This design was run with modified .lib files in place of the original ASAP7 PDK's. Gate delays, capacitances and power were changed (see the excerpt below), so these are not the results of the original ASAP7. The PDK's .lef, .gds and wire RC files are unchanged.

<file path="src/rtl/gauss_pkg.sv">
// Shared encodings for the separable 1-2-1 Gaussian engine: FSM states,
// operating modes and frame-buffer selects.
package gauss_pkg;
  typedef enum logic [2:0] {
    ST_IDLE,
    ST_HPASS,
    ST_VPASS,
    ST_DONE,
    ST_ERR
  } state_t;

  localparam logic [1:0] MODE_H  = 2'd0;
  localparam logic [1:0] MODE_V  = 2'd1;
  localparam logic [1:0] MODE_HV = 2'd2;

  localparam logic [1:0] BUF_IN  = 2'd0;
  localparam logic [1:0] BUF_TMP = 2'd1;
  localparam logic [1:0] BUF_OUT = 2'd2;
endpackage

</file>
<file path="src/rtl/gauss3_tap.sv">
// Sliding 3-pixel window with edge replication and a registered 1-2-1 filter.
// One result per incoming pixel after the first, plus one flush result at line end.
module gauss3_tap #(
  parameter int PIX_W = 8,
  parameter int ROUND = 0
) (
  input  logic             clk,
  input  logic             rst,
  input  logic             clr,
  input  logic             shift,
  input  logic             first,
  input  logic             last,
  input  logic [PIX_W-1:0] din,
  output logic             out_vld,
  output logic [PIX_W-1:0] out_data
);
  localparam logic [PIX_W+1:0] RND = (ROUND != 0) ? (PIX_W+2)'(2) : '0;

  logic [PIX_W-1:0] r1, r2, c;
  logic [PIX_W+1:0] sum;
  logic             flush, emit;

  // r1 = pixel[j-1], r2 = pixel[j-2]; the flush cycle replicates the last pixel as c
  assign c    = flush ? r1 : din;
  assign sum  = {2'b00, r2} + {1'b0, r1, 1'b0} + {2'b00, c} + RND;
  assign emit = flush | (shift & ~first);

  always_ff @(posedge clk or negedge rst) begin
    if (!rst) begin
      r1       <= '0;
      r2       <= '0;
      flush    <= 1'b0;
      out_vld  <= 1'b0;
      out_data <= '0;
    end else begin
      flush   <= shift & last & ~clr;
      out_vld <= emit & ~clr;
      if (emit) out_data <= sum[PIX_W+1:2];
      if (shift) begin
        r2 <= first ? din : r1;
        r1 <= din;
      end
    end
  end
endmodule

</file>
<file path="src/rtl/gauss3_sep_engine.sv">
// Separable 3-tap Gaussian engine: sequences H and/or V passes over a BRAM frame,
// one read per pixel per pass, fixed line period of N+RD_LAT+2 cycles.
module gauss3_sep_engine
  import gauss_pkg::*;
#(
  parameter int PIX_W  = 8,
  parameter int COL_W  = 7,
  parameter int ROW_W  = 7,
  parameter int RD_LAT = 1,
  parameter int ROUND  = 0
) (
  input  logic                   clk,
  input  logic                   rst,
  input  logic                   start,
  input  logic [1:0]             mode,
  input  logic                   abort,
  output logic                   busy,
  output logic                   done,
  output logic                   err_mode,
  output logic                   pass_v,
  output logic [1:0]             rd_sel,
  output logic [ROW_W+COL_W-1:0] rd_addr,
  input  logic [PIX_W-1:0]       rd_data,
  output logic                   wr_en,
  output logic [1:0]             wr_sel,
  output logic [ROW_W+COL_W-1:0] wr_addr,
  output logic [PIX_W-1:0]       wr_data
);
  localparam int LW = ((COL_W > ROW_W) ? COL_W : ROW_W) + 2;
  localparam logic [LW-1:0] W_N  = LW'(2**COL_W);
  localparam logic [LW-1:0] H_N  = LW'(2**ROW_W);
  localparam logic [LW-1:0] ONE  = LW'(1);
  localparam logic [LW-1:0] TAIL = LW'(RD_LAT + 1);

  state_t          state;
  logic [1:0]      mode_q;
  logic [LW-1:0]   cyc, line, wk, n_len, n_lines, rd_idx;
  logic            in_pass, vp, line_end, last_line, rd_vld, abort_now;
  logic [RD_LAT:1] vld_pipe, first_pipe, last_pipe;
  logic            tap_vld;
  logic [PIX_W-1:0] tap_q;

  assign in_pass   = (state == ST_HPASS) || (state == ST_VPASS);
  assign vp        = (state == ST_VPASS);
  assign n_len     = vp ? H_N : W_N;
  assign n_lines   = vp ? W_N : H_N;
  assign line_end  = (cyc == n_len + TAIL);
  assign last_line = (line == n_lines - ONE);
  assign rd_vld    = in_pass && (cyc < n_len);
  assign abort_now = abort && in_pass;
  // clamp keeps the read address inside the line during the drain cycles
  assign rd_idx    = (cyc < n_len) ? cyc : n_len - ONE;

  assign busy    = (state != ST_IDLE);
  assign done    = (state == ST_DONE) || (state == ST_ERR);
  assign pass_v  = vp;
  assign rd_sel  = (vp && mode_q == MODE_HV) ? BUF_TMP : BUF_IN;
  assign rd_addr = vp ? {ROW_W'(rd_idx), COL_W'(line)} : {ROW_W'(line), COL_W'(rd_idx)};
  assign wr_en   = tap_vld && in_pass;
  assign wr_sel  = !in_pass ? 2'd0 : (!vp && mode_q == MODE_HV) ? BUF_TMP : BUF_OUT;
  assign wr_addr = vp ? {ROW_W'(wk), COL_W'(line)} : {ROW_W'(line), COL_W'(wk)};
  assign wr_data = tap_q;

  always_ff @(posedge clk or negedge rst) begin
    if (!rst) begin
      state    <= ST_IDLE;
      mode_q   <= '0;
      err_mode <= 1'b0;
      cyc      <= '0;
      line     <= '0;
    end else begin
      case (state)
        ST_IDLE: if (start) begin
          mode_q   <= mode;
          err_mode <= (mode == 2'd3);
          cyc      <= '0;
          line     <= '0;
          case (mode)
            MODE_V:  state <= ST_VPASS;
            2'd3:    state <= ST_ERR;
            default: state <= ST_HPASS;
          endcase
        end
        ST_HPASS, ST_VPASS: begin
          if (abort) begin
            state <= ST_IDLE;
            cyc   <= '0;
            line  <= '0;
          end else if (line_end) begin
            cyc <= '0;
            if (last_line) begin
              line  <= '0;
              state <= (!vp && mode_q == MODE_HV) ? ST_VPASS : ST_DONE;
            end else begin
              line <= line + ONE;
            end
          end else begin
            cyc <= cyc + ONE;
          end
        end
        default: state <= ST_IDLE;
      endcase
    end
  end

  // read-valid pipeline aligned to BRAM latency; abort drops in-flight data
  always_ff @(posedge clk or negedge rst) begin
    if (!rst) begin
      vld_pipe   <= '0;
      first_pipe <= '0;
      last_pipe  <= '0;
    end else if (abort_now) begin
      vld_pipe   <= '0;
      first_pipe <= '0;
      last_pipe  <= '0;
    end else begin
      vld_pipe[1]   <= rd_vld;
      first_pipe[1] <= rd_vld && (cyc == '0);
      last_pipe[1]  <= rd_vld && (cyc == n_len - ONE);
      for (int i = 2; i <= RD_LAT; i++) begin
        vld_pipe[i]   <= vld_pipe[i-1];
        first_pipe[i] <= first_pipe[i-1];
        last_pipe[i]  <= last_pipe[i-1];
      end
    end
  end

  always_ff @(posedge clk or negedge rst) begin
    if (!rst)           wk <= '0;
    else if (abort_now) wk <= '0;
    else if (wr_en)     wk <= (wk == n_len - ONE) ? '0 : wk + ONE;
  end

  gauss3_tap #(.PIX_W(PIX_W), .ROUND(ROUND)) u_tap (
    .clk      (clk),
    .rst      (rst),
    .clr      (abort_now),
    .shift    (vld_pipe[RD_LAT]),
    .first    (first_pipe[RD_LAT]),
    .last     (last_pipe[RD_LAT]),
    .din      (rd_data),
    .out_vld  (tap_vld),
    .out_data (tap_q)
  );
endmodule

</file>
<file path="config.mk">
export PLATFORM = asap7
export DESIGN_NAME = gauss3_sep_engine
export DESIGN_NICKNAME = d
export VERILOG_FILES = /design/src/rtl/gauss_pkg.sv /design/src/rtl/gauss3_tap.sv /design/src/rtl/gauss3_sep_engine.sv
export SDC_FILE = /design/constraint.sdc
export NUM_CORES = 1
export LEC_CHECK = 0
export BUFFER_PORTS_ARGS = -buffer_cell BUFx4_ASAP7_75t_R
export CORE_ASPECT_RATIO = 0.9
export CORE_MARGIN = 0.75
export CORE_UTILIZATION = 45
export CORNER = TC
export DETAILED_ROUTE_END_ITERATION = 7
export PLACE_DENSITY_LB_ADDON = 0.3
export SYNTH_ARGS = -nofsm -noshare
export SYNTH_HDL_FRONTEND = slang
export SYNTH_SLANG_ARGS = --single-unit
export TC_NLDM_LIB_FILES = /design/modified/asap7sc7p5t_AO_RVT_TT_nldm_211120.lib /design/modified/asap7sc7p5t_INVBUF_RVT_TT_nldm_220122.lib /design/modified/asap7sc7p5t_OA_RVT_TT_nldm_211120.lib /design/modified/asap7sc7p5t_SIMPLE_RVT_TT_nldm_211120.lib /design/modified/asap7sc7p5t_SEQ_RVT_TT_nldm_220123.lib
</file>
<file path="constraint.sdc">
# times in ps, capacitances in fF
create_clock -name clk -period 1480 [get_ports clk]
set_input_delay 74 -clock clk [delete_from_list [all_inputs] [get_ports clk]]
set_output_delay 74 -clock clk [all_outputs]
set_load 2 [all_outputs]
</file>
<file path="asap7_excerpts/config.mk">
# Excerpt of asap7/config.mk
# A value set with ?= is a default, which the design's own settings replace.
export DONT_USE_CELLS          = *x1p*_ASAP7* *xp*_ASAP7*
export DONT_USE_CELLS          += SDF* ICG*
export IO_PLACER_H             ?= M4
export IO_PLACER_V             ?= M5
export MIN_ROUTING_LAYER       ?= M2
export MIN_CLK_ROUTING_LAYER   ?= M4
export MAX_ROUTING_LAYER       ?= M7
</file>
<file path="asap7_excerpts/tech.lef">
# Excerpt of asap7/lef/asap7_tech_1x_201209.lef
LAYER M1
  TYPE ROUTING ;
  DIRECTION VERTICAL ;
  PITCH 0.036 ;
  WIDTH 0.018 ;
END M1
LAYER M2
  TYPE ROUTING ;
  DIRECTION HORIZONTAL ;
  WIDTH 0.018 ;
  PITCH 0.045 0.036 ;
END M2
LAYER M3
  TYPE ROUTING ;
  DIRECTION VERTICAL ;
  PITCH 0.036 ;
  WIDTH 0.018 ;
END M3
LAYER M4
  TYPE ROUTING ;
  DIRECTION HORIZONTAL ;
  PITCH 0.048 ;
  WIDTH 0.024 ;
END M4
LAYER M5
  TYPE ROUTING ;
  DIRECTION VERTICAL ;
  PITCH 0.048 ;
  WIDTH 0.024 ;
END M5
LAYER M6
  TYPE ROUTING ;
  DIRECTION HORIZONTAL ;
  PITCH 0.064 ;
  WIDTH 0.032 ;
END M6
LAYER M7
  TYPE ROUTING ;
  DIRECTION VERTICAL ;
  PITCH 0.064 ;
  WIDTH 0.032 ;
  TYPE ROUTING ;
  DIRECTION VERTICAL ;
END M7
# Excerpt of asap7/lef/asap7sc7p5t_28_R_1x_220121a.lef
SITE asap7sc7p5t
  CLASS CORE ;
  SIZE 0.054 BY 0.270 ;
END asap7sc7p5t
</file>
<file path="asap7_excerpts/setRC.tcl">
# Excerpt of asap7/setRC.tcl
# Resistance in kohm and capacitance in fF, per um of wire. Final timing uses extracted values instead.
set_layer_rc -layer M2 -resistance 4.62311E-02 -capacitance 1.84542E-01
set_layer_rc -layer M3 -resistance 3.63251E-02 -capacitance 1.53955E-01
set_layer_rc -layer M4 -resistance 2.03083E-02 -capacitance 1.89434E-01
set_layer_rc -layer M5 -resistance 1.93005E-02 -capacitance 1.71593E-01
set_layer_rc -layer M6 -resistance 1.18619E-02 -capacitance 1.76146E-01
set_layer_rc -layer M7 -resistance 1.25311E-02 -capacitance 1.47030E-01
set_wire_rc -signal -resistance 3.23151E-02 -capacitance 1.73323E-01
set_wire_rc -clock -resistance 5.13971E-02 -capacitance 1.44549E-01
</file>
<file path="asap7_excerpts/modified/cells.lib">
/* modified .lib: these are not the original PDK's values */
/* An excerpt, not the whole library; the values are the modified ones that the flow read. Cells:
   for some kinds of gate, the type with the most total area after synthesis of the first run. It
   also covers part of the worst setup path after synthesis of the first run. Delay tables are given
   for some arcs of that path, cut to the rows and columns near its slews and loads. Where several
   tables fit an arc's edges, the slowest sets its delay; tables that set no delay on this path are
   left out. The other tables are samples, cut to their first index points. All files have the units
   and conditions of the first. Other cells, attributes and tables are omitted. */
/* /design/modified/asap7sc7p5t_AO_RVT_TT_nldm_211120.lib (modified) */
library (asap7sc7p5t_AO_RVT_TT_nldm_211120) {
  delay_model : table_lookup;
  capacitive_load_unit (1,ff);
  leakage_power_unit : "1pW";
  time_unit : "1ps";
  voltage_unit : "1V";
  input_threshold_pct_fall : 50;
  input_threshold_pct_rise : 50;
  nom_voltage : 0.7;
  output_threshold_pct_fall : 50;
  output_threshold_pct_rise : 50;
  slew_lower_threshold_pct_fall : 10;
  slew_lower_threshold_pct_rise : 10;
  slew_upper_threshold_pct_fall : 90;
  slew_upper_threshold_pct_rise : 90;
  lu_table_template (delay_template_7x7_x1) {
    variable_1 : input_net_transition;
    variable_2 : total_output_net_capacitance;
  }
  power_lut_template (power_template_7x7_x1) {
    variable_1 : input_transition_time;
    variable_2 : total_output_net_capacitance;
  }
  cell (AO21x1_ASAP7_75t_R) {
    area : 0.08748;
    pin (Y) {
      direction : output;
      function : "(A1 * A2) + (B)";
      timing () {
        related_pin : "A1";
        timing_sense : positive_unate;
        timing_type : combinational;
        cell_fall (delay_template_7x7_x1) {
          index_1 ("10, 20, 40");
          index_2 ("1.44, 2.88");
          values ( \
            "31.2312, 38.0279", \
            "35.4198, 42.2205", \
            "42.638, 49.5311" \
          );
        }
      }
    }
    pin (A1) {
      direction : input;
      capacitance : 0.561585;
    }
    pin (A2) {
      direction : input;
      capacitance : 0.57572;
    }
    pin (B) {
      direction : input;
      capacitance : 0.576444;
    }
  }
  cell (AOI21x1_ASAP7_75t_R) {
    area : 0.11664;
    leakage_power () {
      value : 166.316;
    }
    pin (Y) {
      direction : output;
      function : "(!A1 * !B) + (!A2 * !B)";
      internal_power () {
        related_pin : "B";
        when : "(!A1 * !A2)";
        rise_power (power_template_7x7_x1) {
          index_1 ("5, 10");
          index_2 ("0.36, 0.72, 1.44");
          values ( \
            "0.243511, 0.2473, 0.251923", \
            "0.237996, 0.242708, 0.246972" \
          );
        }
      }
    }
    pin (A1) {
      direction : input;
      capacitance : 1.12365;
    }
    pin (A2) {
      direction : input;
      capacitance : 0.972922;
    }
    pin (B) {
      direction : input;
      capacitance : 1.14571;
    }
  }
}
/* /design/modified/asap7sc7p5t_INVBUF_RVT_TT_nldm_220122.lib (modified) */
library (asap7sc7p5t_INVBUF_RVT_TT_nldm_211120) {
  lu_table_template (delay_template_7x7_x1) {
    variable_1 : input_net_transition;
    variable_2 : total_output_net_capacitance;
  }
  cell (BUFx2_ASAP7_75t_R) {
    area : 0.0729;
    leakage_power () {
      value : 182.811;
    }
    pin (Y) {
      direction : output;
      function : "A";
    }
    pin (A) {
      direction : input;
      capacitance : 0.683877;
    }
  }
  cell (BUFx3_ASAP7_75t_R) {
    area : 0.08748;
    pin (Y) {
      direction : output;
      function : "A";
      timing () {
        related_pin : "A";
        timing_sense : positive_unate;
        timing_type : combinational;
        cell_fall (delay_template_7x7_x1) {
          index_1 ("20, 40");
          index_2 ("5.76, 11.52, 23.04");
          values ( \
            "32.7282, 40.337, 55.1793", \
            "40.2689, 48.1049, 62.8072" \
          );
        }
      }
    }
    pin (A) {
      direction : input;
      capacitance : 0.805875;
    }
  }
  cell (INVx1_ASAP7_75t_R) {
    area : 0.04374;
    leakage_power () {
      value : 94.6438;
    }
    pin (Y) {
      direction : output;
      function : "!A";
      timing () {
        related_pin : "A";
        timing_sense : negative_unate;
        timing_type : combinational;
        cell_rise (delay_template_7x7_x1) {
          index_1 ("40, 80, 160");
          index_2 ("0.72, 1.44, 2.88");
          values ( \
            "16.1606, 21.3196, 29.0832", \
            "21.7163, 28.967, 39.9029", \
            "29.4222, 39.4538, 54.6528" \
          );
        }
      }
    }
    pin (A) {
      direction : input;
      capacitance : 0.836903;
    }
  }
}
/* /design/modified/asap7sc7p5t_OA_RVT_TT_nldm_211120.lib (modified) */
library (asap7sc7p5t_OA_RVT_TT_nldm_211120) {
  lu_table_template (delay_template_7x7_x1) {
    variable_1 : input_net_transition;
    variable_2 : total_output_net_capacitance;
  }
  cell (OA211x2_ASAP7_75t_R) {
    area : 0.11664;
    leakage_power () {
      value : 253.514;
    }
    pin (Y) {
      direction : output;
      function : "(A1 * B * C) + (A2 * B * C)";
      timing () {
        related_pin : "A1";
        timing_sense : positive_unate;
        timing_type : combinational;
        cell_rise (delay_template_7x7_x1) {
          index_1 ("5, 10, 20");
          index_2 ("1.44, 2.88");
          values ( \
            "24.7467, 28.6851", \
            "26.0722, 30.0154", \
            "28.9836, 32.9127" \
          );
        }
      }
    }
    pin (A1) {
      direction : input;
      capacitance : 0.536901;
    }
    pin (A2) {
      direction : input;
      capacitance : 0.568599;
    }
    pin (B) {
      direction : input;
      capacitance : 0.433193;
    }
    pin (C) {
      direction : input;
      capacitance : 0.444899;
    }
  }
}
/* /design/modified/asap7sc7p5t_SIMPLE_RVT_TT_nldm_211120.lib (modified) */
library (asap7sc7p5t_SIMPLE_RVT_TT_nldm_211120) {
  lu_table_template (delay_template_7x7_x1) {
    variable_1 : input_net_transition;
    variable_2 : total_output_net_capacitance;
  }
  power_lut_template (power_template_7x7_x1) {
    variable_1 : input_transition_time;
    variable_2 : total_output_net_capacitance;
  }
  cell (AND2x2_ASAP7_75t_R) {
    area : 0.08748;
    leakage_power () {
      value : 217.19;
    }
    pin (Y) {
      direction : output;
      function : "(A * B)";
      timing () {
        related_pin : "A";
        timing_sense : positive_unate;
        timing_type : combinational;
        cell_rise (delay_template_7x7_x1) {
          index_1 ("5, 10, 20");
          index_2 ("1.44, 2.88");
          values ( \
            "24.1346, 28.585", \
            "25.639, 30.076", \
            "28.5062, 32.9356" \
          );
        }
      }
      internal_power () {
        related_pin : "B";
        rise_power (power_template_7x7_x1) {
          index_1 ("5, 10");
          index_2 ("1.44, 2.88");
          values ( \
            "0.203113, 0.212308", \
            "0.199189, 0.208284" \
          );
        }
      }
    }
    pin (A) {
      direction : input;
      capacitance : 0.642824;
    }
    pin (B) {
      direction : input;
      capacitance : 0.700008;
    }
  }
  cell (FAx1_ASAP7_75t_R) {
    area : 0.20412;
    leakage_power () {
      value : 292.821;
    }
    pin (CON) {
      direction : output;
      function : "(!A * !B) + (!A * !CI) + (!B * !CI)";
    }
    pin (SN) {
      direction : output;
      function : "(A * B * !CI) + (A * !B * CI) + (!A * B * CI) + (!A * !B * !CI)";
      timing () {
        related_pin : "CON";
        timing_sense : negative_unate;
        timing_type : combinational_fall;
        when : "(A * B * !CI)";
        cell_fall (delay_template_7x7_x1) {
          index_1 ("80, 160");
          index_2 ("1.44, 2.88");
          values ( \
            "39.4073, 52.9589", \
            "51.5481, 70.4665" \
          );
        }
      }
    }
    pin (A) {
      direction : input;
      capacitance : 1.77215;
    }
    pin (B) {
      direction : input;
      capacitance : 1.93681;
    }
    pin (CI) {
      direction : input;
      capacitance : 1.44963;
    }
  }
  cell (NAND2x1_ASAP7_75t_R) {
    area : 0.08748;
    leakage_power () {
      value : 103.096;
    }
    pin (Y) {
      direction : output;
      function : "(!A) + (!B)";
      timing () {
        related_pin : "A";
        timing_sense : negative_unate;
        timing_type : combinational;
        cell_rise (delay_template_7x7_x1) {
          index_1 ("5, 10, 20");
          index_2 ("0.72, 1.44, 2.88");
          values ( \
            "13.6978, 17.6105, 25.2421", \
            "15.9621, 20.0033, 27.6094", \
            "20.7909, 24.7559, 32.4563" \
          );
        }
      }
    }
    pin (A) {
      direction : input;
      capacitance : 1.27734;
    }
    pin (B) {
      direction : input;
      capacitance : 1.27753;
    }
  }
  cell (NOR2x1_ASAP7_75t_R) {
    area : 0.08748;
    leakage_power () {
      value : 177.256;
    }
    pin (Y) {
      direction : output;
      function : "(!A * !B)";
      timing () {
        related_pin : "A";
        timing_sense : negative_unate;
        timing_type : combinational;
        cell_rise (delay_template_7x7_x1) {
          index_1 ("5, 10");
          index_2 ("0.72, 1.44, 2.88");
          values ( \
            "14.0542, 18.3027, 26.6724", \
            "16.3311, 20.6131, 29.0264" \
          );
        }
      }
    }
    pin (A) {
      direction : input;
      capacitance : 1.3218;
    }
    pin (B) {
      direction : input;
      capacitance : 1.34268;
    }
  }
  cell (OR3x1_ASAP7_75t_R) {
    area : 0.08748;
    leakage_power () {
      value : 173.864;
    }
    pin (Y) {
      direction : output;
      function : "(A) + (B) + (C)";
      timing () {
        related_pin : "A";
        timing_sense : positive_unate;
        timing_type : combinational;
        cell_rise (delay_template_7x7_x1) {
          index_1 ("5, 10");
          index_2 ("0.72, 1.44");
          values ( \
            "12.2403, 15.0558", \
            "13.782, 16.5921" \
          );
        }
      }
    }
    pin (A) {
      direction : input;
      capacitance : 0.544188;
    }
    pin (B) {
      direction : input;
      capacitance : 0.508817;
    }
    pin (C) {
      direction : input;
      capacitance : 0.50908;
    }
  }
  cell (TIEHIx1_ASAP7_75t_R) {
    area : 0.04374;
    leakage_power () {
      value : 1.39416;
    }
    pin (H) {
      direction : output;
      function : "1";
    }
  }
  cell (XNOR2x2_ASAP7_75t_R) {
    area : 0.16038;
    pin (Y) {
      direction : output;
      function : "(A * B) + (!A * !B)";
      timing () {
        related_pin : "A";
        timing_sense : negative_unate;
        timing_type : combinational;
        when : "!B";
        cell_rise (delay_template_7x7_x1) {
          index_1 ("10, 20");
          index_2 ("1.44, 2.88, 5.76");
          values ( \
            "39.056, 43.3249, 51.0916", \
            "42.3246, 46.589, 54.3442" \
          );
        }
      }
    }
    pin (A) {
      direction : input;
      capacitance : 0.914296;
    }
    pin (B) {
      direction : input;
      capacitance : 0.883927;
    }
  }
  cell (XOR2x2_ASAP7_75t_R) {
    area : 0.16038;
    leakage_power () {
      value : 306.298;
    }
    pin (Y) {
      direction : output;
      function : "(A * !B) + (!A * B)";
    }
    pin (A) {
      direction : input;
      capacitance : 0.865587;
    }
    pin (B) {
      direction : input;
      capacitance : 0.913709;
    }
  }
}
/* /design/modified/asap7sc7p5t_SEQ_RVT_TT_nldm_220123.lib (modified) */
library (asap7sc7p5t_SEQ_RVT_TT_nldm_220123) {
  lu_table_template (delay_template_7x7) {
    variable_1 : input_net_transition;
    variable_2 : total_output_net_capacitance;
  }
  power_lut_template (passive_power_template_7x1) {
    variable_1 : input_transition_time;
  }
  cell (DFFASRHQNx1_ASAP7_75t_R) {
    area : 0.37908;
    leakage_power () {
      value : 591.538;
    }
    pin (QN) {
      direction : output;
      function : "IQN";
      timing () {
        related_pin : "CLK";
        timing_sense : non_unate;
        timing_type : rising_edge;
        cell_fall (delay_template_7x7) {
          index_1 ("5, 10");
          index_2 ("0.72, 1.44, 2.88");
          values ( \
            "70.627, 78.4796, 90.7417", \
            "72.9375, 80.8082, 93.0763" \
          );
        }
      }
    }
    pin (CLK) {
      direction : input;
      capacitance : 0.629543;
      internal_power () {
        when : "(!D * !RESETN * !SETN * !QN)";
        rise_power (passive_power_template_7x1) {
          index_1 ("5, 10");
          values ( \
            "0.221622, 0.21921" \
          );
        }
      }
    }
    pin (D) {
      direction : input;
      capacitance : 0.763883;
    }
    pin (RESETN) {
      direction : input;
      capacitance : 1.00611;
    }
    pin (SETN) {
      direction : input;
      capacitance : 1.46805;
    }
    ff (IQN,IQNN) {
      clear : "!SETN";
      clocked_on : "CLK";
      next_state : "!D";
      preset : "!RESETN";
    }
  }
}
</file>
(results with the modified .lib)
The excerpt's cells in the synthesized netlist of the first run

Cells by type:

| cell                          | count | area (µm²) |
|---|---|---|
| DFFASRHQNx1                   | 60    | 22.745 |
| AOI21x1                       | 40    | 4.666 |
| AND2x2                        | 38    | 3.324 |
| AO21x1                        | 27    | 2.362 |
| NAND2x1                       | 25    | 2.187 |
| OA211x2                       | 18    | 2.100 |
| XOR2x2                        | 13    | 2.085 |
| INVx1                         | 45    | 1.968 |
| FAx1                          | 8     | 1.633 |
| NOR2x1                        | 18    | 1.575 |
| XNOR2x2                       | 6     | 0.962 |
| OR3x1                         | 10    | 0.875 |
| BUFx2                         | 11    | 0.802 |
| BUFx3                         | 3     | 0.262 |
| TIEHIx1                       | 1     | 0.044 |
| types not in the excerpt (19) | 78    | 8.704 |
| all cells                     | 401   | 56.293 |

Slew, load and delay along the worst setup path after synthesis of the first run

No wires, ideal clock.

Kind: reg-to-reg
Launch clock arrival: 0.0 ps

Arc by arc:

| cell        | pins    | transitions | input slew (ps) | load capacitance (fF) | cell delay (ps) |
|---|---|---|---|---|---|
| DFFASRHQNx1 | CLK->QN | rise->fall  | 0.0             | 0.81                  | 69.3 |
| BUFx3       | A->Y    | fall->fall  | 29.7            | 9.75                  | 41.7 |
| BUFx2       | A->Y    | fall->fall  | 30.9            | 7.89                  | 46.0 |
| AO21x1      | A1->Y   | fall->fall  | 36.2            | 1.45                  | 41.3 |
| FAx1        | CI->CON | fall->rise  | 19.5            | 4.29                  | 66.3 |
| FAx1        | CON->SN | rise->fall  | 119.9           | 2.49                  | 57.3 |
| INVx1       | A->Y    | fall->rise  | 73.7            | 1.45                  | 27.8 |
| FAx1        | CI->CON | rise->fall  | 32.2            | 1.72                  | 37.1 |
| MAJx2       | C->Y    | fall->fall  | 54.2            | 0.93                  | 49.4 |
| MAJx2       | C->Y    | fall->fall  | 17.5            | 1.84                  | 41.1 |
| MAJx2       | C->Y    | fall->fall  | 19.8            | 0.93                  | 39.1 |
| MAJx2       | C->Y    | fall->fall  | 17.2            | 1.84                  | 41.0 |
| XNOR2x2     | A->Y    | fall->rise  | 19.5            | 0.58                  | 39.6 |
| AO21x1      | A2->Y   | rise->rise  | 11.6            | 0.76                  | 24.5 |

Arrival time: 621.6 ps
Data required time: 1446.0 ps
Path slack: 824.5 ps

(results with the modified .lib)
==> flow_metrics.py, run 1 <==
metrics = {
    "status": {
        "status": "finished clean",
    },
    "critical_path": {
        "worst_path_most_repeated_cell": "MAJx2",
        "end_kind": "flip-flop",
        "cp_num_buf_inv": 1,
        "critPathSlowestCell": "DFFASRHQNx1",
        "crit_chain": "NOR2x1 -> AO21x1 -> FAx1 -> INVx1 -> FAx1 -> MAJx2 -> MAJx2 -> MAJx2 -> MAJx2 -> XNOR2x2 -> AO21x1",
        "critPathMaxStageDelay_ps": 190,
        "critPathMaxFanout": 18,
        "critical_path.top_delay_family": "adder cells",
        "worstPathRequired_ps": 1534,
        "arrival_ps": 825,
        "start_kind": "flip-flop",
        "path_class": "flip-flop to flip-flop",
    },
    "clocking": {
        "clk_pin_slew_ps": 29,
        "cts_resized": 0,
        "cts_tree": "done",
        "post-cts-setup-buffer-count": 0,
        "insertion_delay_ps": 80,
        "htreeDepth": 3,
        "cts.sinks": 60,
        "numCtsBuffers": 9,
        "holdBufCountCts": 0,
        "clk_path_buf_depth": 2,
        "clock_tree.root_cell": "BUFx4",
    },
    "synthesis": {
        "synth_area_per_cell_um2": 0.140,
        "synthesis.area_um2": 56.3,
        "synthArstFlopShare_pct": 100,
        "ys_top_cells_by_count": "DFFASRHQNx1 (60), INVx1 (45), AOI21x1 (40), AND2x2 (38), AO21x1 (27)",
        "yosys_warnings": 1,
        "synth_top_area_cell": "DFFASRHQNx1",
        "yosysMostFrequentCell": "DFFASRHQNx1",
        "synth_ff_type": "DFFASRHQNx1",
        "ys_types": 34,
        "ys_ff_latch": 60,
        "synthTopCellsByArea": "DFFASRHQNx1 (40%), AOI21x1 (8.3%), AND2x2 (5.9%), AO21x1 (4.2%), NAND2x1 (3.9%)",
        "seq_area_frac_synth_pct": 40.4,
        "syn_inst": 401,
        "synth.top_cell.area_share_pct": 40.4,
    },
    "sta": {
        "period_share_pct": 52.0,
        "setup_ws_ps": 710,
        "setup_viol": 0,
        "slew_headroom_pct": 21.4,
        "slew_viol_final": 0,
        "timing.setup.tns_ps": 0,
        "finClkSkew_ps": 5.74,
        "rsz0062_at_grt": "false",
        "period_needed_ps": 770,
        "fmax_mhz": 1300,
        "finalHoldViolCount": 0,
        "worst_slew_pin_slew_ps": 251,
    },
    "power_and_ir_drop": {
        "max-vdd-ir-drop_v": 0.00171,
        "powerDensity_nw_per_um2": 5580,
        "p_leak_uw": 0.0746,
        "power_uw": 376,
    },
    "route": {
        "vias": 4071,
        "drc": 0,
        "drt_iter0_drc": 125,
        "drt-wirelength-per-cell_um": 1.85,
        "ant_nets": 0,
        "drt-total-wl_mm": 1.11,
        "dr.pass1.iters": 3,
        "via_per_inst": 6.81,
    },
    "global_route": {
        "grt_usage_pct": 8.77,
        "grt_pass1_wl_mm": 1.82,
        "grt_pass1_vias": 3816,
        "grt_max_degree": 61,
        "grt_overflow": 0,
    },
    "place": {
        "preCtsSetupSlack_ps": 712,
        "portBuffers": 57,
        "place.gp.congestion": 0.552,
        "post-dp-hpwl_um": 843,
    },
    "die": {
        "die_w_um": 13.3,
        "core_area_um2": 124,
        "die-height_um": 12.1,
        "io_pins": 59,
        "placementRows": 39,
        "die-area_um2": 161,
        "initial_core_util_pct": 45.4,
    },
    "finish": {
        "diodes": 0,
        "fill_cells": 651,
        "fin_nets": 537,
        "fin_util_pct": 54.4,
        "seqCellArea_um2": 22.7,
        "areaGrowthSynthToFinish_pct": 19.8,
        "multiInputGateArea_um2": 30.4,
        "drive_gt1_share_pct": 34.2,
    },
    "run": {
        "drv_cap": 0,
    },
    "worst_hold_path": {
        "worstHoldPathType": "input pin to async pin",
    },
}
where the power goes:
group,internal [uW],switching (uW),total (uW)
Combinational,138,125,263
Sequential,51.5,18.8,70.3
Clock,19.8,22.8,42.6
flip-flops by register name (all words and copies together), names as in the netlist, 2 cells and up:
register	count
mode_q	2
u_tap.r2	8
u_tap.r1	8
state	3
line	9
u_tap.out_data	8
wk	7
cyc	9
placed cells by master (no fill, tap or decap), types with 2 or more instances in the layout:
cell	n
AND5x1	3
OR4x2	2
OR4x1	4
XOR2x2	13
OAI21x1	13
OAI22x1	4
FAx1	8
INVx1	45
OR3x1	10
OA211x2	18
OR2x2	8
NOR2x1	18
TIEHIx1	60
NAND2x1	25
AO21x1	27
MAJx2	5
AOI211x1	2
INVx3	2
AND2x2	38
BUFx4	66
DFFASRHQNx1	60
XNOR2x2	6
AND4x1	2
AND3x1	17
OA21x2	10
AOI21x1	40
BUFx2	2
worst paths after layout:
check | from | endpoint | slack [ps] | depth (start not counted)
worst max-delay path | u_tap.flush$_DFF_PN0_ | u_tap.out_data[5]$_DFFE_PN0P_ | 710 | 11
max in group asynchronous | rst | last_pipe$_DFF_PN0_ | 1392 | 1
min in group clk | mode[1] | state[2]$_DFFE_PN0P_ | 23 | 2
worst min register to register | last_pipe$_DFF_PN0_ | u_tap.flush$_DFF_PN0_ | 72 | 2
worst min-delay path | rst | u_tap.out_data[5]$_DFFE_PN0P_ | 18 | 1
worst max register to register | u_tap.flush$_DFF_PN0_ | u_tap.out_data[5]$_DFFE_PN0P_ | 710 | 11
stage by stage:
step                      instances  cell area, um^2  hold slack [ps]
final                           598             67.5             18.1
after floorplan                 460             58.9             45.4
after global placement          582             66.0             77.1
after CTS                       598             67.5             20.9
after detailed placement        582             66.0             78.5
after global routing            598             67.5             17.9
kinds of logic (layout without fill, tap and decap cells):
kind of cell | Yosys count | count (layout) | share of synthesized area (%)
and+or+nand+nor | 131 | 131 | 21.4
AOI/OAI and AO/OA | 116 | 116 | 22.9
other | 2 | 61 | 0.155
xor gates and xnor gates | 20 | 20 | 5.72
adders and majority gates | 13 | 13 | 4.07
buffers and inverters | 59 | 119 | 5.39
DFF | 60 | 60 | 40.4
worst register-to-register path: stages (launching register included):
cell	delay [ps]
DFFASRHQNx1	190
NOR2x1	50
AO21x1	46
FAx1	138
INVx1	34
FAx1	43
MAJx2	51
MAJx2	43
MAJx2	41
MAJx2	43
XNOR2x2	41
AO21x1	26
per-layer routing:
layer	wire [um]	track usage (%)	share of wire [%]	up-vias
M1	-	-	-	1498
M7	0	0	0	-
M2	420	20.3	38	2288
M6	0	0	0	0
M3	561	17.3	51	219
M4	78	2.03	7.1	66
M5	47	3.55	4.2	0
cell type report:
cell class / instances / area share, %
clock buffer: 12 / 1.75
clock inverter: 4 / 0.432
inverter: 45 / 2.92
multi-input combinational: 280 / 45.1
sequential: 60 / 33.7
tap: 78 / 3.37
tie: 61 / 3.96
timing repair buffer: 58 / 8.75
No activity file was read; power rests on OpenSTA's default activity.
==> run 2: changes to the inputs <==
==> constraint.sdc (replaced) <==
# times in ps, capacitances in fF
create_clock -name clk -period 630 [get_ports clk]
set_input_delay 31.5 -clock clk [delete_from_list [all_inputs] [get_ports clk]]
set_output_delay 31.5 -clock clk [all_outputs]
set_load 2 [all_outputs]
(results with the modified .lib)
==> run 2 against run 1 <==
Compared with the run above:
- non-clock buffer count is 37 higher
- global-route usage is 0.23 points higher
- routed wire length is 2.9% higher
- fmax is 23% higher
- critical path depth is 1 higher
- first-iteration DRC count is 8.8% lower
- largest cell class unchanged
- largest power group unchanged
==> flow_metrics.py, run 2 (synthesized netlist as in run 1, its figures left out) <==
metrics = {
    "sta": {
        "fmax_mhz": 1590,
        "period_share_pct": 99.5,
        "holdWs_ps": 0.417,
        "worst_slew_pin_slew_ps": 220,
        "slew_viol_final": 0,
        "period_needed_ps": 627,
        "setup_viol": 0,
        "rsz0062_at_grt": "true",
        "finClkSkew_ps": 5.16,
        "finalHoldViolCount": 0,
        "timing.setup.tns_ps": 0,
        "slew_headroom_pct": 31.2,
    },
    "global_route": {
        "grt_max_degree": 61,
        "grt_pass1_vias": 3896,
        "grt_usage_pct": 9.00,
        "grt_pass1_wl_mm": 1.86,
        "grt_overflow": 0,
    },
    "clocking": {
        "htreeDepth": 3,
        "cts.sinks": 60,
        "clock_tree.root_cell": "BUFx4",
        "numCtsBuffers": 9,
        "cts_tree": "done",
        "cts_resized": 0,
        "clk_path_buf_depth": 2,
        "clk_pin_slew_ps": 27,
        "insertion_delay_ps": 78,
    },
    "finish": {
        "instances_no_fill": 633,
        "fin_nets": 574,
        "final_common_cell": "BUFx4",
        "final_cell_area_um2": 70.3,
        "diodes": 0,
        "fill_cells": 663,
        "areaGrowthSynthToFinish_pct": 24.9,
        "drive_gt1_share_pct": 38.4,
        "top_regs": "cyc: 9 flops, line: 9 flops",
        "final_cell_mix": "BUFx4 (66), DFFASRHQNx1 (60), TIEHIx1 (60)",
    },
    "power_and_ir_drop": {
        "p_leak_uw": 0.0799,
        "power_frac_clock_pct": 9.9,
        "powerDensity_nw_per_um2": 13200,
        "switchingPower_uw": 398,
        "power_uw": 927,
        "combinationalPowerShare_pct": 72.3,
        "power.share.sequential_pct": 17.8,
        "p_sw_share_pct": 42.9,
        "internal_power_uw": 529,
        "max-vdd-ir-drop_v": 0.00413,
    },
    "critical_path": {
        "worst_path_most_repeated_cell": "AO21x1",
        "rr_worst_depth": 12,
        "start_kind": "flip-flop",
        "worstPathRequired_ps": 683,
        "arrival_ps": 680,
        "critPathSlowestCell": "FAx1",
        "crit_chain": "BUFx3 -> BUFx6f -> BUFx3 -> NOR2x1 -> AO21x1 -> FAx1 -> XOR2x2 -> AND2x2 -> OA211x2 -> AO21x1 -> XNOR2x2 -> AO21x1",
        "path_class": "flip-flop to flip-flop",
        "critPathMaxStageDelay_ps": 122,
        "end_kind": "flip-flop",
        "critPathMaxFanout": 12,
    },
    "route": {
        "drt_iter0_drc": 114,
        "drt-wirelength-per-cell_um": 1.80,
        "ant_nets": 0,
        "drt-total-wl_mm": 1.14,
        "via_per_inst": 6.56,
        "dr.pass1.iters": 4,
        "drc": 0,
        "vias": 4155,
    },
    "place": {
        "portBuffers": 57,
        "dpl_cell_area_um2": 66.8,
        "post-dp-hpwl_um": 856,
        "place.gp.congestion": 0.547,
        "placed_cells": 591,
    },
    "die": {
        "die-height_um": 12.1,
        "initial_core_util_pct": 45.4,
        "core_area_um2": 124,
        "io_pins": 59,
        "die_w_um": 13.3,
        "placementRows": 39,
        "die-area_um2": 161,
    },
    "status": {
        "status": "finished clean",
    },
    "worst_hold_path": {
        "worstHoldPathType": "input pin to async pin",
    },
    "run": {
        "drv_cap": 0,
    },
}
==> run 2: through the flow <==
step	util, %	worst slack, ps
after floorplan	-	-8.93
after global placement	53.9	-7.24
after detailed placement	53.9	-22.6
after CTS	56.2	-0.704
after global routing	56.7	-15.2
final	56.7	2.85
==> run 2: layout make-up <==
class	count	area, um^2	area share [%]
Multi-Input combinational cell	280	30.4	43.3
Sequential cell	60	22.7	32.3
Timing Repair Buffer	95	8.97	12.7
Tie cell	61	2.67	3.79
Tap cell	78	2.27	3.23
Inverter	45	1.97	2.80
Clock buffer	11	1.11	1.58
Clock inverter	3	0.175	0.249
==> run 2: metal layers <==
layer	vias to the layer above	track usage, %	routed length (um)
M4	58	1.98	86
M7	-	0	0
M6	0	0	0
M5	0	3.50	42
M1	1569	-	-
M2	2311	21.6	448
M3	217	17.3	560
==> run 2: power groups by stage <==
stage | registers (uW) | clock network, uW | logic, uW
CTS | 164 | 93.1 | 648
global route | 167 | 96.7 | 696
global placement | 166 | 0 | 627
detailed placement | 167 | 0 | 633
finish | 165 | 91.8 | 671
floorplan | 159 | 0 | 490
==> run 2: what timing repair did <==
item,in CTS,in global routing
endpoints found under the setup margin,4,4
setup buffers,4,8
hold buffers,16,0
pin swaps,3,2
gates cloned,0,0
hold endpoints to repair,75,0
==> run 2: path summary, 6_finish.rpt <==
check	from	endpoint	slack, ps
min	rst	u_tap.out_data[7]$_DFFE_PN0P_	0.4
min in group clk	abort	wk[1]$_DFFE_PN0P_	5
max reg2reg	u_tap.flush$_DFF_PN0_	u_tap.out_data[6]$_DFFE_PN0P_	3
min reg2reg	last_pipe$_DFF_PN0_	u_tap.flush$_DFF_PN0_	76
max	u_tap.flush$_DFF_PN0_	u_tap.out_data[6]$_DFFE_PN0P_	3
max in group asynchronous	rst	line[1]$_DFFE_PN0P_	571
==> run 2: worst max-delay path: cells and delay by family, from the launching register on <==
family          cells  cell delay (ps)
compound gates      4              133
xor+xnor            2              110
fa+ha+maj           1              122
buf+inv             3               93
flops               1               88
simple gates        2               52
==> run 3: changes to the inputs <==
==> constraint.sdc (replaced) <==
# times in ps, capacitances in fF
create_clock -name clk -period 520 [get_ports clk]
set_input_delay 26 -clock clk [delete_from_list [all_inputs] [get_ports clk]]
set_output_delay 26 -clock clk [all_outputs]
set_load 2 [all_outputs]
(results with the modified .lib)
==> run 3 against run 2 <==
Compared with the run above:
- the flow now finishes with violations (setup timing)
- sequential cell count is the same
- clock skew grew 0.77 ps
- global-route usage grew 0.074 points
- fmax is 3.9% higher
- critical path depth fell by 1
- cell area grew 3.8%
- sequential share of layout area decreased by 1.2 points
- core utilization increased by 2.1 points
- count of clock-buffer cells in the layout stayed put
- clock power increased by 29%
- critical path type unchanged
==> flow_metrics.py, run 3 (synthesized netlist as in run 1, its figures left out) <==
metrics = {
    "status": {
        "status": "complete, but fails checks",
        "violations": "setup timing",
    },
    "sta": {
        "finClkSkew_ps": 5.93,
        "period_share_pct": 116,
        "finalHoldViolCount": 0,
        "period_needed_ps": 604,
        "setup_ws_ps": -83.7,
        "fmax_mhz": 1660,
        "slew_viol_final": 0,
        "setup_viol": 7,
        "rsz0062_at_grt": "true",
        "slew_headroom_pct": 45.7,
        "holdWs_ps": 0.704,
        "worst_slew_pin_slew_ps": 174,
    },
    "finish": {
        "top_regs": "cyc: 9 flops, line: 9 flops",
        "areaGrowthSynthToFinish_pct": 29.6,
        "seqCellArea_um2": 22.7,
        "fill_cells": 647,
        "instances_no_fill": 665,
        "diodes": 0,
        "multiInputGateArea_um2": 30.4,
        "final_cell_mix": "BUFx4 (66), DFFASRHQNx1 (60), TIEHIx1 (60)",
        "drive_gt1_share_pct": 41.7,
        "final_cell_area_um2": 73.0,
        "fin_nets": 604,
        "final_common_cell": "BUFx4",
        "fin_util_pct": 58.9,
    },
    "clocking": {
        "clk_path_buf_depth": 2,
        "cts_tree": "done",
        "numCtsBuffers": 9,
        "clk_pin_slew_ps": 28,
        "cts.sinks": 60,
        "htreeDepth": 3,
        "clock_tree.root_cell": "BUFx4",
        "insertion_delay_ps": 79,
    },
    "die": {
        "die_w_um": 13.3,
        "die-height_um": 12.1,
        "io_pins": 59,
        "die-area_um2": 161,
        "initial_core_util_pct": 45.4,
        "placementRows": 39,
        "core_area_um2": 124,
    },
    "critical_path": {
        "start_kind": "flip-flop",
        "critPathSlowestCell": "DFFASRHQNx1",
        "end_kind": "flip-flop",
        "critPathMaxFanout": 5,
        "critPathMaxStageDelay_ps": 114,
        "arrival_ps": 658,
        "path_class": "flip-flop to flip-flop",
        "crit_chain": "BUFx3 -> AO21x1 -> FAx1 -> INVx1 -> FAx1 -> MAJx2 -> MAJx2 -> MAJx2 -> MAJx2 -> XNOR2x2 -> AO21x1",
        "worst_path_most_repeated_cell": "MAJx2",
        "worstPathRequired_ps": 575,
        "r2r_setup_slack_ps": -84,
    },
    "global_route": {
        "grt_pass1_wl_mm": 1.87,
        "grt_overflow": 0,
        "grt_pass1_vias": 4081,
        "grt_usage_pct": 9.07,
        "grt_max_degree": 44,
    },
    "route": {
        "via_per_inst": 6.53,
        "vias": 4341,
        "drc": 0,
        "drt_iter0_drc": 94,
        "drt-total-wl_mm": 1.15,
        "dr.pass1.iters": 3,
        "drt-wirelength-per-cell_um": 1.72,
        "ant_nets": 0,
    },
    "place": {
        "placed_cells": 610,
        "place.gp.congestion": 0.565,
        "dpl_cell_area_um2": 68.4,
        "portBuffers": 57,
        "post-dp-hpwl_um": 862,
    },
    "power_and_ir_drop": {
        "power_uw": 1160,
        "powerDensity_nw_per_um2": 15900,
        "p_leak_uw": 0.0848,
        "max-vdd-ir-drop_v": 0.00521,
    },
    "worst_hold_path": {
        "worstHoldPathType": "input pin to async pin",
    },
    "run": {
        "drv_cap": 0,
    },
}
-- run 3: changes by cell type in the layout (fill, tap and decap cells not counted) --
cell,previous run,this run
INVx3,0,2
BUFx6f,1,2
BUFx2,17,30
BUFx3,21,37
-- run 3: layer usage --
layer	GRT usage (%)	vias to the layer above	wire length, um
M6	0	0	0
M7	0	-	0
M4	2.16	66	82
M3	18.0	262	569
M1	-	1630	-
M2	20.9	2383	443
M5	3.66	0	50
-- run 3: per-stage QoR --
stage	setup WS (ps)	TNS, ps
4_1_cts	-86.2	-288
6_report	-83.7	-281
3_3_place_gp	-80.5	-247
2_1_floorplan	-118	-403
3_5_place_dp	-94.3	-311
5_1_grt	-101	-390
-- run 3: area by class of cell --
cell class	count	area share, %
inverters	45	2.70
clock buffers	11	1.52
multi-input cells	280	41.7
well taps	78	3.12
repair buffers	125	15.7
tie cells	61	3.66
flip-flops and latches	60	31.2
clock inverters	5	0.440
-- run 3: power by group --
part / switching [uW] / internal (uW) / total, uW
Clock: 63.8 / 53.8 / 118
Sequential: 48.8 / 147 / 195
Combinational: 377 / 473 / 851
-- run 3: what timing repair did --
item	4_1_cts	5_1_grt
hold buffers	27	1
setup buffers	7	3
pin swaps	8	2
gates resized for setup	2	1
cloned	1	0
hold endpoints to repair	77	1
endpoints found under the setup margin	6	7
-- run 3: critical path, delay by kind of cell (launching register included) --
family,cells,cell delay (ps)
fa+ha+maj,6,294
xor+xnor,1,39
buf+inv,2,75
compound gates,2,57
flops,1,114
-- run 3: path summary, 6_finish.rpt --
path	from	endpoint	cells past startpoint
min in group clk	rd_data[2]	u_tap.r1[2]$_DFFE_PN0P_	3
max in group asynchronous	rst	u_tap.flush$_DFF_PN0_	4
worst max-delay path	u_tap.flush$_DFF_PN0_	u_tap.out_data[5]$_DFFE_PN0P_	11
worst max register to register	u_tap.flush$_DFF_PN0_	u_tap.out_data[5]$_DFFE_PN0P_	11
worst min-delay path	rst	wk[3]$_DFFE_PN0P_	3
worst min register to register	last_pipe$_DFF_PN0_	u_tap.flush$_DFF_PN0_	2
